**src/rtl/neuron_mac.sv**
```systemverilog
// Sequential multiply-accumulate neuron: bias + dot product over LANES products per
// beat, then floor rescale, saturation and a selectable activation, with valid/ready on both sides.
module neuron_mac #(
    parameter int DATA_W     = 16,
    parameter int WEIGHT_W   = 16,
    parameter int BIAS_W     = 32,
    parameter int N_INPUTS   = 8,
    parameter int LANES      = 2,
    parameter int OUT_W      = 24,
    parameter int FRAC_SHIFT = 8,
    localparam int ACC_W     = DATA_W + WEIGHT_W + $clog2(N_INPUTS) + 1
) (
    input  logic                            clk,
    input  logic                            rst,
    input  logic                            in_valid,
    output logic                            in_ready,
    input  logic [N_INPUTS*DATA_W-1:0]      data_in,
    input  logic [N_INPUTS*WEIGHT_W-1:0]    weights,
    input  logic signed [BIAS_W-1:0]        bias,
    input  logic [1:0]                      act_mode,
    output logic                            out_valid,
    input  logic                            out_ready,
    output logic signed [OUT_W-1:0]         neuron_out,
    output logic                            sat_flag
);
    localparam int BEATS  = N_INPUTS / LANES;
    localparam int CNT_W  = (BEATS > 1) ? $clog2(BEATS) : 1;
    localparam int PROD_W = DATA_W + WEIGHT_W;
    localparam logic signed [ACC_W-1:0] SAT_MAX = {{(ACC_W-OUT_W+1){1'b0}}, {(OUT_W-1){1'b1}}};
    localparam logic signed [ACC_W-1:0] SAT_MIN = {{(ACC_W-OUT_W+1){1'b1}}, {(OUT_W-1){1'b0}}};

    typedef enum logic [1:0] {IDLE, MAC, ACT, HOLD} state_t;

    state_t                         state_q;
    logic [N_INPUTS*DATA_W-1:0]     data_q;
    logic [N_INPUTS*WEIGHT_W-1:0]   weights_q;
    logic [1:0]                     mode_q;
    logic signed [ACC_W-1:0]        acc_q;
    logic [CNT_W-1:0]               cnt_q;
    logic signed [OUT_W-1:0]        neuron_out_q;
    logic                           sat_q;
    logic                           out_valid_q;

    logic signed [PROD_W-1:0]       prod [LANES];
    logic signed [ACC_W-1:0]        beat_sum_d;
    logic signed [ACC_W-1:0]        shifted;
    logic signed [OUT_W-1:0]        sat_val;
    logic signed [OUT_W-1:0]        out_d;
    logic                           sat_d;

    // Operand registers shift down one group per beat, so the lanes always read the low elements.
    genvar gi;
    generate
        for (gi = 0; gi < LANES; gi++) begin : g_lane
            assign prod[gi] = $signed(data_q[gi*DATA_W +: DATA_W])
                            * $signed(weights_q[gi*WEIGHT_W +: WEIGHT_W]);
        end
    endgenerate

    always_comb begin
        beat_sum_d = '0;
        for (int i = 0; i < LANES; i++) begin
            beat_sum_d = beat_sum_d + ACC_W'(prod[i]);
        end
    end

    assign shifted = acc_q >>> FRAC_SHIFT;

    always_comb begin
        sat_d   = 1'b0;
        sat_val = shifted[OUT_W-1:0];
        if (shifted > SAT_MAX) begin
            sat_val = SAT_MAX[OUT_W-1:0];
            sat_d   = 1'b1;
        end else if (shifted < SAT_MIN) begin
            sat_val = SAT_MIN[OUT_W-1:0];
            sat_d   = 1'b1;
        end
        out_d = sat_val;
        case (mode_q)
            2'b01:   if (sat_val[OUT_W-1]) out_d = '0;
            2'b10:   if (sat_val[OUT_W-1]) out_d = sat_val >>> 3;
            default: out_d = sat_val;
        endcase
    end

    always_ff @(posedge clk or posedge rst) begin
        if (rst) begin
            state_q      <= IDLE;
            data_q       <= '0;
            weights_q    <= '0;
            mode_q       <= '0;
            acc_q        <= '0;
            cnt_q        <= '0;
            neuron_out_q <= '0;
            sat_q        <= 1'b0;
            out_valid_q  <= 1'b0;
        end else begin
            case (state_q)
                IDLE: if (in_valid) begin
                    data_q    <= data_in;
                    weights_q <= weights;
                    mode_q    <= act_mode;
                    acc_q     <= ACC_W'(bias);
                    cnt_q     <= '0;
                    state_q   <= MAC;
                end
                MAC: begin
                    acc_q     <= acc_q + beat_sum_d;
                    data_q    <= data_q >> (LANES*DATA_W);
                    weights_q <= weights_q >> (LANES*WEIGHT_W);
                    cnt_q     <= cnt_q + CNT_W'(1);
                    if (cnt_q == CNT_W'(BEATS-1)) state_q <= ACT;
                end
                ACT: begin
                    neuron_out_q <= out_d;
                    sat_q        <= sat_d;
                    out_valid_q  <= 1'b1;
                    state_q      <= HOLD;
                end
                HOLD: if (out_ready) begin
                    out_valid_q <= 1'b0;
                    state_q     <= IDLE;
                end
                default: state_q <= IDLE;
            endcase
        end
    end

    // Gated by rst so the block never advertises readiness while held in reset.
    assign in_ready   = (state_q == IDLE) && !rst;
    assign out_valid  = out_valid_q;
    assign neuron_out = neuron_out_q;
    assign sat_flag   = sat_q;
endmodule

```
**config.mk**
```make
export PLATFORM = ihp-sg13g2
export DESIGN_NAME = neuron_mac
export DESIGN_NICKNAME = d
export VERILOG_FILES = /design/src/rtl/neuron_mac.sv
export SDC_FILE = /design/constraint.sdc
export NUM_CORES = 2
export LEC_CHECK = 0
export BUFFER_PORTS_ARGS = -buffer_cell sg13g2_buf_4
export CAP_MARGIN = 15
export CORE_MARGIN = 22
export CORE_UTILIZATION = 55
export CTS_BUF_LIST = sg13g2_buf_16
export DETAILED_ROUTE_END_ITERATION = 12
export PLACE_DENSITY = 0.7
export SKIP_LAST_GASP = 1
export SLEW_MARGIN = 15
export SYNTH_ARGS = -nofsm -noshare
export SYNTH_HDL_FRONTEND = slang
export SYNTH_SLANG_ARGS = --single-unit
```
**constraint.sdc**
```tcl
create_clock -name clk -period 9.6 [get_ports clk]
set_input_delay 1.92 -clock clk [delete_from_list [all_inputs] [get_ports clk]]
set_output_delay 1.92 -clock clk [all_outputs]
set_load 0.01 [all_outputs]
```
# == Word level (Yosys, flattened, before mapping) ==
# Cells that the tools add are included.
# Widths: inputs -> output; s select.
# classes
addsub,3
mul,2
div,0
n_lt_le_gt_ge,2
eq_ne,9
n_shift,0
muxes,21
bitwise_logic,0
reduce_logical,9
# ops
operator,count
$pmux 128 s2,2
$mux 128,2
$mux 24,3
$pmux 36 s2,1
$mul 16x16->32,2
$pmux 24 s2,1
$add 36x33->36,1
$mux 36,1
$add 32x32->33,1
$gt 28x24->1 const B,1
$lt 28x24->1 const B,1
$mux 23,1
$eq 2x2->1 const B,4
$mux 2,4
$pmux 2 s4,1
$ne 2x2->1 const B,3
$reduce_and 2->1,3
$eq 2x1->1 const B,2
$pmux 2 s2,1
$reduce_bool 2->1,2
$mux 1,3
$reduce_and 3->1,1
$add 2x1->2 const B,1
$logic_not 2->1,1
other kinds (3),3
# totals
register_bits,324
latch_bits,0
mem_bits_rw,0
rom_bits,0
input_bits,294
word_cells,55
mem_count,0

# == Longest topological paths before layout ==
# depth
ltp_word,5
depth_mapped,39
depth_no_buf,29

# == Worst setup path after synthesis ==
# No wires, ideal clock.
# synth_path
path_kind,flip-flop to flip-flop
from,register weights_q[19]
to,register acc_q[32]
setup_time_ns,0.127
arrival_time_ns,4.087
setup_slack_ns,5.386
path_stages_with_launch,37
n_path_buf,7
synth_period_minus_slack_ns,4.214
path_cell_list,dfrbpq_1 buf_8 buf_8 buf_4 nand4_1 o21ai_1 buf_1 xnor2_1 or2_1 mux2_1 a221oi_1 xor2_1 xnor2_1 xor2_1 xnor2_1 or2_1 buf_2 and3_1 or3_1 nor3_1 xnor2_1 xnor2_1 and2_1 buf_1 a21o_1 a221oi_1 a21oi_2 o21ai_1 a221oi_1 buf_4 o21ai_1 a21oi_2 o21ai_1 a21o_1 and3_1 o21ai_1 a22oi_1
# synth_between
elab_chain_cells,4
# synth_rtl
item,line,source
from (decl),36,logic [N_INPUTS*WEIGHT_W-1:0] weights_q;
from (signal assigned),102,weights_q <= weights;
from (signal assigned),111,weights_q <= weights_q >> (LANES*WEIGHT_W);
$mul 16x16->32,56,* $signed(weights_q[gi*WEIGHT_W +: WEIGHT_W]);
$add 32x32->33,63,beat_sum_d = beat_sum_d + ACC_W'(prod[i]);
$add 36x33->36,109,acc_q <= acc_q + beat_sum_d;
$pmux 36 s2,99,case (state_q)
to (signal assigned),104,acc_q <= ACC_W'(bias);
to (signal assigned),109,
to (decl),38,logic signed [ACC_W-1:0] acc_q;
# Every way passes these cells.
# A chain may end at the register's enable or synchronous reset.

# == Worst setup path in the final report ==
# layout_path
from,register data_q[8]
to,register acc_q[32]
# layout_between
elab_chain_cells,4
# layout_rtl
item,line,source
from (decl),35,logic [N_INPUTS*DATA_W-1:0] data_q;
from (signal assigned),101,data_q <= data_in;
from (signal assigned),110,data_q <= data_q >> (LANES*DATA_W);
$mul 16x16->32,56,
$add 32x32->33,63,
$add 36x33->36,109,
$pmux 36 s2,99,
# Every way passes these cells.

==> flow_summary.yaml <==
place:
  dp_hpwl_mm: 180
  place_congestion: 0.579
  io_buffers: 320
worst_setup_path:
  r2r_start: "data_q[8]"
  worstSetupEndpointType: "flip-flop"
  cp_slowest_cell: "nor4_1"
  crit_type: "flip-flop to flip-flop"
  crit_arrival_ns: 6.04
  critical_path_buf_inv_count: 3
  cp.required_ns: 9.77
  cp_top_family: "compound AO/OA/AOI/OAI gates"
  start_kind: "flip-flop"
  crit_start: "data_q[8]"
  cp_max_fo: 8
  cp_slowest_stage_delay_ns: 0.52
sta:
  fmax_mhz: 171
  slew_viol_final: 0
  rsz0062_at_grt: "false"
  fanout_violations: 0
  skew_ns: 0.0246
  fin_setup_tns_ns: 0
  min_period_ns: 5.86
  max_slew.worst_pin.slew_ns: 0.862
  hold_violations: 0
  post-route-period-util: 0.611
  finalSetupViolations: 0
  relSlewSlack: 0.656
global_route:
  grt_use_total: 0.132
  grt.overflow.total: 0
  grt_pass1_vias: 46968
  grt_max_degree: 9
  grt_pass1_wl_mm: 320
  antenna_found_initial: 0
clocking:
  cts_resized: 0
  ctsRootBufferMaster: "buf_16"
  clockBufferDepth: 3
  h-tree-depth: 3
  cts_tree: "built"
  clk_latency_ns: 0.31
  path_clk_slew_ns: 0.03
  clock-sinks: 324
  cts_made_buffers: 50
  cts_hold_buf: 0
  postCtsSetupBuffers: 0
synthesis:
  yosysTopAreaCell: "dfrbpq_1"
  synth-seq-cells: 324
  syn_avg_cell_area_um2: 11.8
  ys_warn_count: 1
  synth_cell_types: 39
  syn_nets: 7877
  synth-main-ff-cell: "dfrbpq_1"
  synth.yosys.seq_area_share: 0.178
  synth.top_cell.area_share: 0.178
  postSynthCellCount: 7583
  synth_area_um2: 89300
  ys_top_cells_by_area: "dfrbpq_1 (18%), xnor2_1 (16%), nand2_1 (9.6%)"
run_status:
  status: "finished, final reports clean"
finish:
  seq_area_um2: 15900
  diodes: 0
  final_common_cell: "nand2_1"
  layout_common_cells: "nand2_1 (1176), xnor2_1 (967), o21ai_1 (871)"
  drive_gt1_frac: 0.0534
  fill_cells: 9457
  multi_input_area_um2: 62500
  syn2layout_area_growth_pct: 2.16
  final_core_util: 0.565
  finish.net_count: 7923
die:
  dieArea_um2: 200000
  tap-cell-count: 0
  start_util: 0.553
  core_um2: 161000
  die_h_um: 447
  io-pin-count: 321
  rows: 106
  die-width_um: 447
route:
  via_count: 49929
  avgViaCountPerCell: 6.54
  wl_per_cell_um: 27.7
  route.detailed.drc: 0
  drtIter0Drc: 3338
  wirelength_mm: 212
  dr.pass1.iters: 5
  antenna_left: 0
worst_hold_path:
  hold_class: "flip-flop to flip-flop"
  hp-start: "weights_q[83]"
flow_run:
  drv_cap: 0
## layout make-up
type / count / share of cell area
multi-input combinational: 6104 / 0.685
sequential: 324 / 0.174
timing repair buffer: 924 / 0.0990
clock buffer: 57 / 0.0284
inverter: 225 / 0.0135
clock inverter: 2 / 0.000159
## flip-flops by register name, indices dropped and copies added, names as in the netlist
signal / flops
data_q: 128
weights_q: 128
acc_q: 36
neuron_out: 24
cnt_q: 2
mode_q: 2
state_q: 2
out_valid: 1
sat_flag: 1
## worst paths after layout
kind	cells past startpoint	slack (ns)	to
max in group asynchronous	10	5.55	weights_q[38]
worst min register to register	2	0.28	weights_q[83]
worst min-delay path	2	0.28	weights_q[83]
worst max-delay path	30	3.74	acc_q[32]
min in group asynchronous	2	2.03	acc_q[15]
worst max register to register	30	3.74	acc_q[32]
## stage by stage
stage          cell area, µm²  hold slack, ns  instances  setup slack [ns]
2_1_floorplan           89300           0.262       7583              2.01
3_3_place_gp            88600           0.270       7577              4.00
3_5_place_dp            88600           0.275       7577              3.86
4_1_cts                 91200           0.281       7636              3.81
5_1_grt                 91200           0.288       7636              3.19
6_report                91200           0.279       7636              3.74
## routing by layer
| metal | global-route usage | vias up | wire length (µm) | share of wire |
|---|---|---|---|---|
| Metal4 | 0.00514 | 28 | 13500 | 0.064 |
| Metal2 | 0.315 | 22742 | 101000 | 0.48 |
| Metal1 | - | 25246 | - | - |
| Metal5 | 0.000572 | - | 378 | 0.0018 |
| Metal3 | 0.218 | 1913 | 96200 | 0.45 |
## worst register-to-register path, delay by kind of cell, from the launching register on
kind	cells	stage delay, ns
flops	1	0.24
xor+xnor	7	1.46
simple gates	7	1.49
compound gates	13	1.87
buf+inv	3	0.69
## synthesized netlist by cell type, types with 135 or more instances
cell type	count
a22oi_1	236
nand3_1	158
a21oi_1	550
nand2b_1	161
dfrbpq_1	324
o21ai_1	871
xor2_1	322
and2_1	326
or2_1	135
a21o_1	156
nor2_1	424
inv_1	222
nand2_1	1176
buf_1	586
xnor2_1	967
## kinds of logic after synthesis
group / count (synthesis) / synth area share
simple gates: 2835 / 0.265
compound gates: 1912 / 0.211
xor+xnor: 1289 / 0.210
buf+inv: 1155 / 0.122
flops: 324 / 0.178
mux: 68 / 0.0138
Power is left out: the tool's default activity adds up to more than one toggle a clock period on the data nets, which glitch-free logic cannot reach.
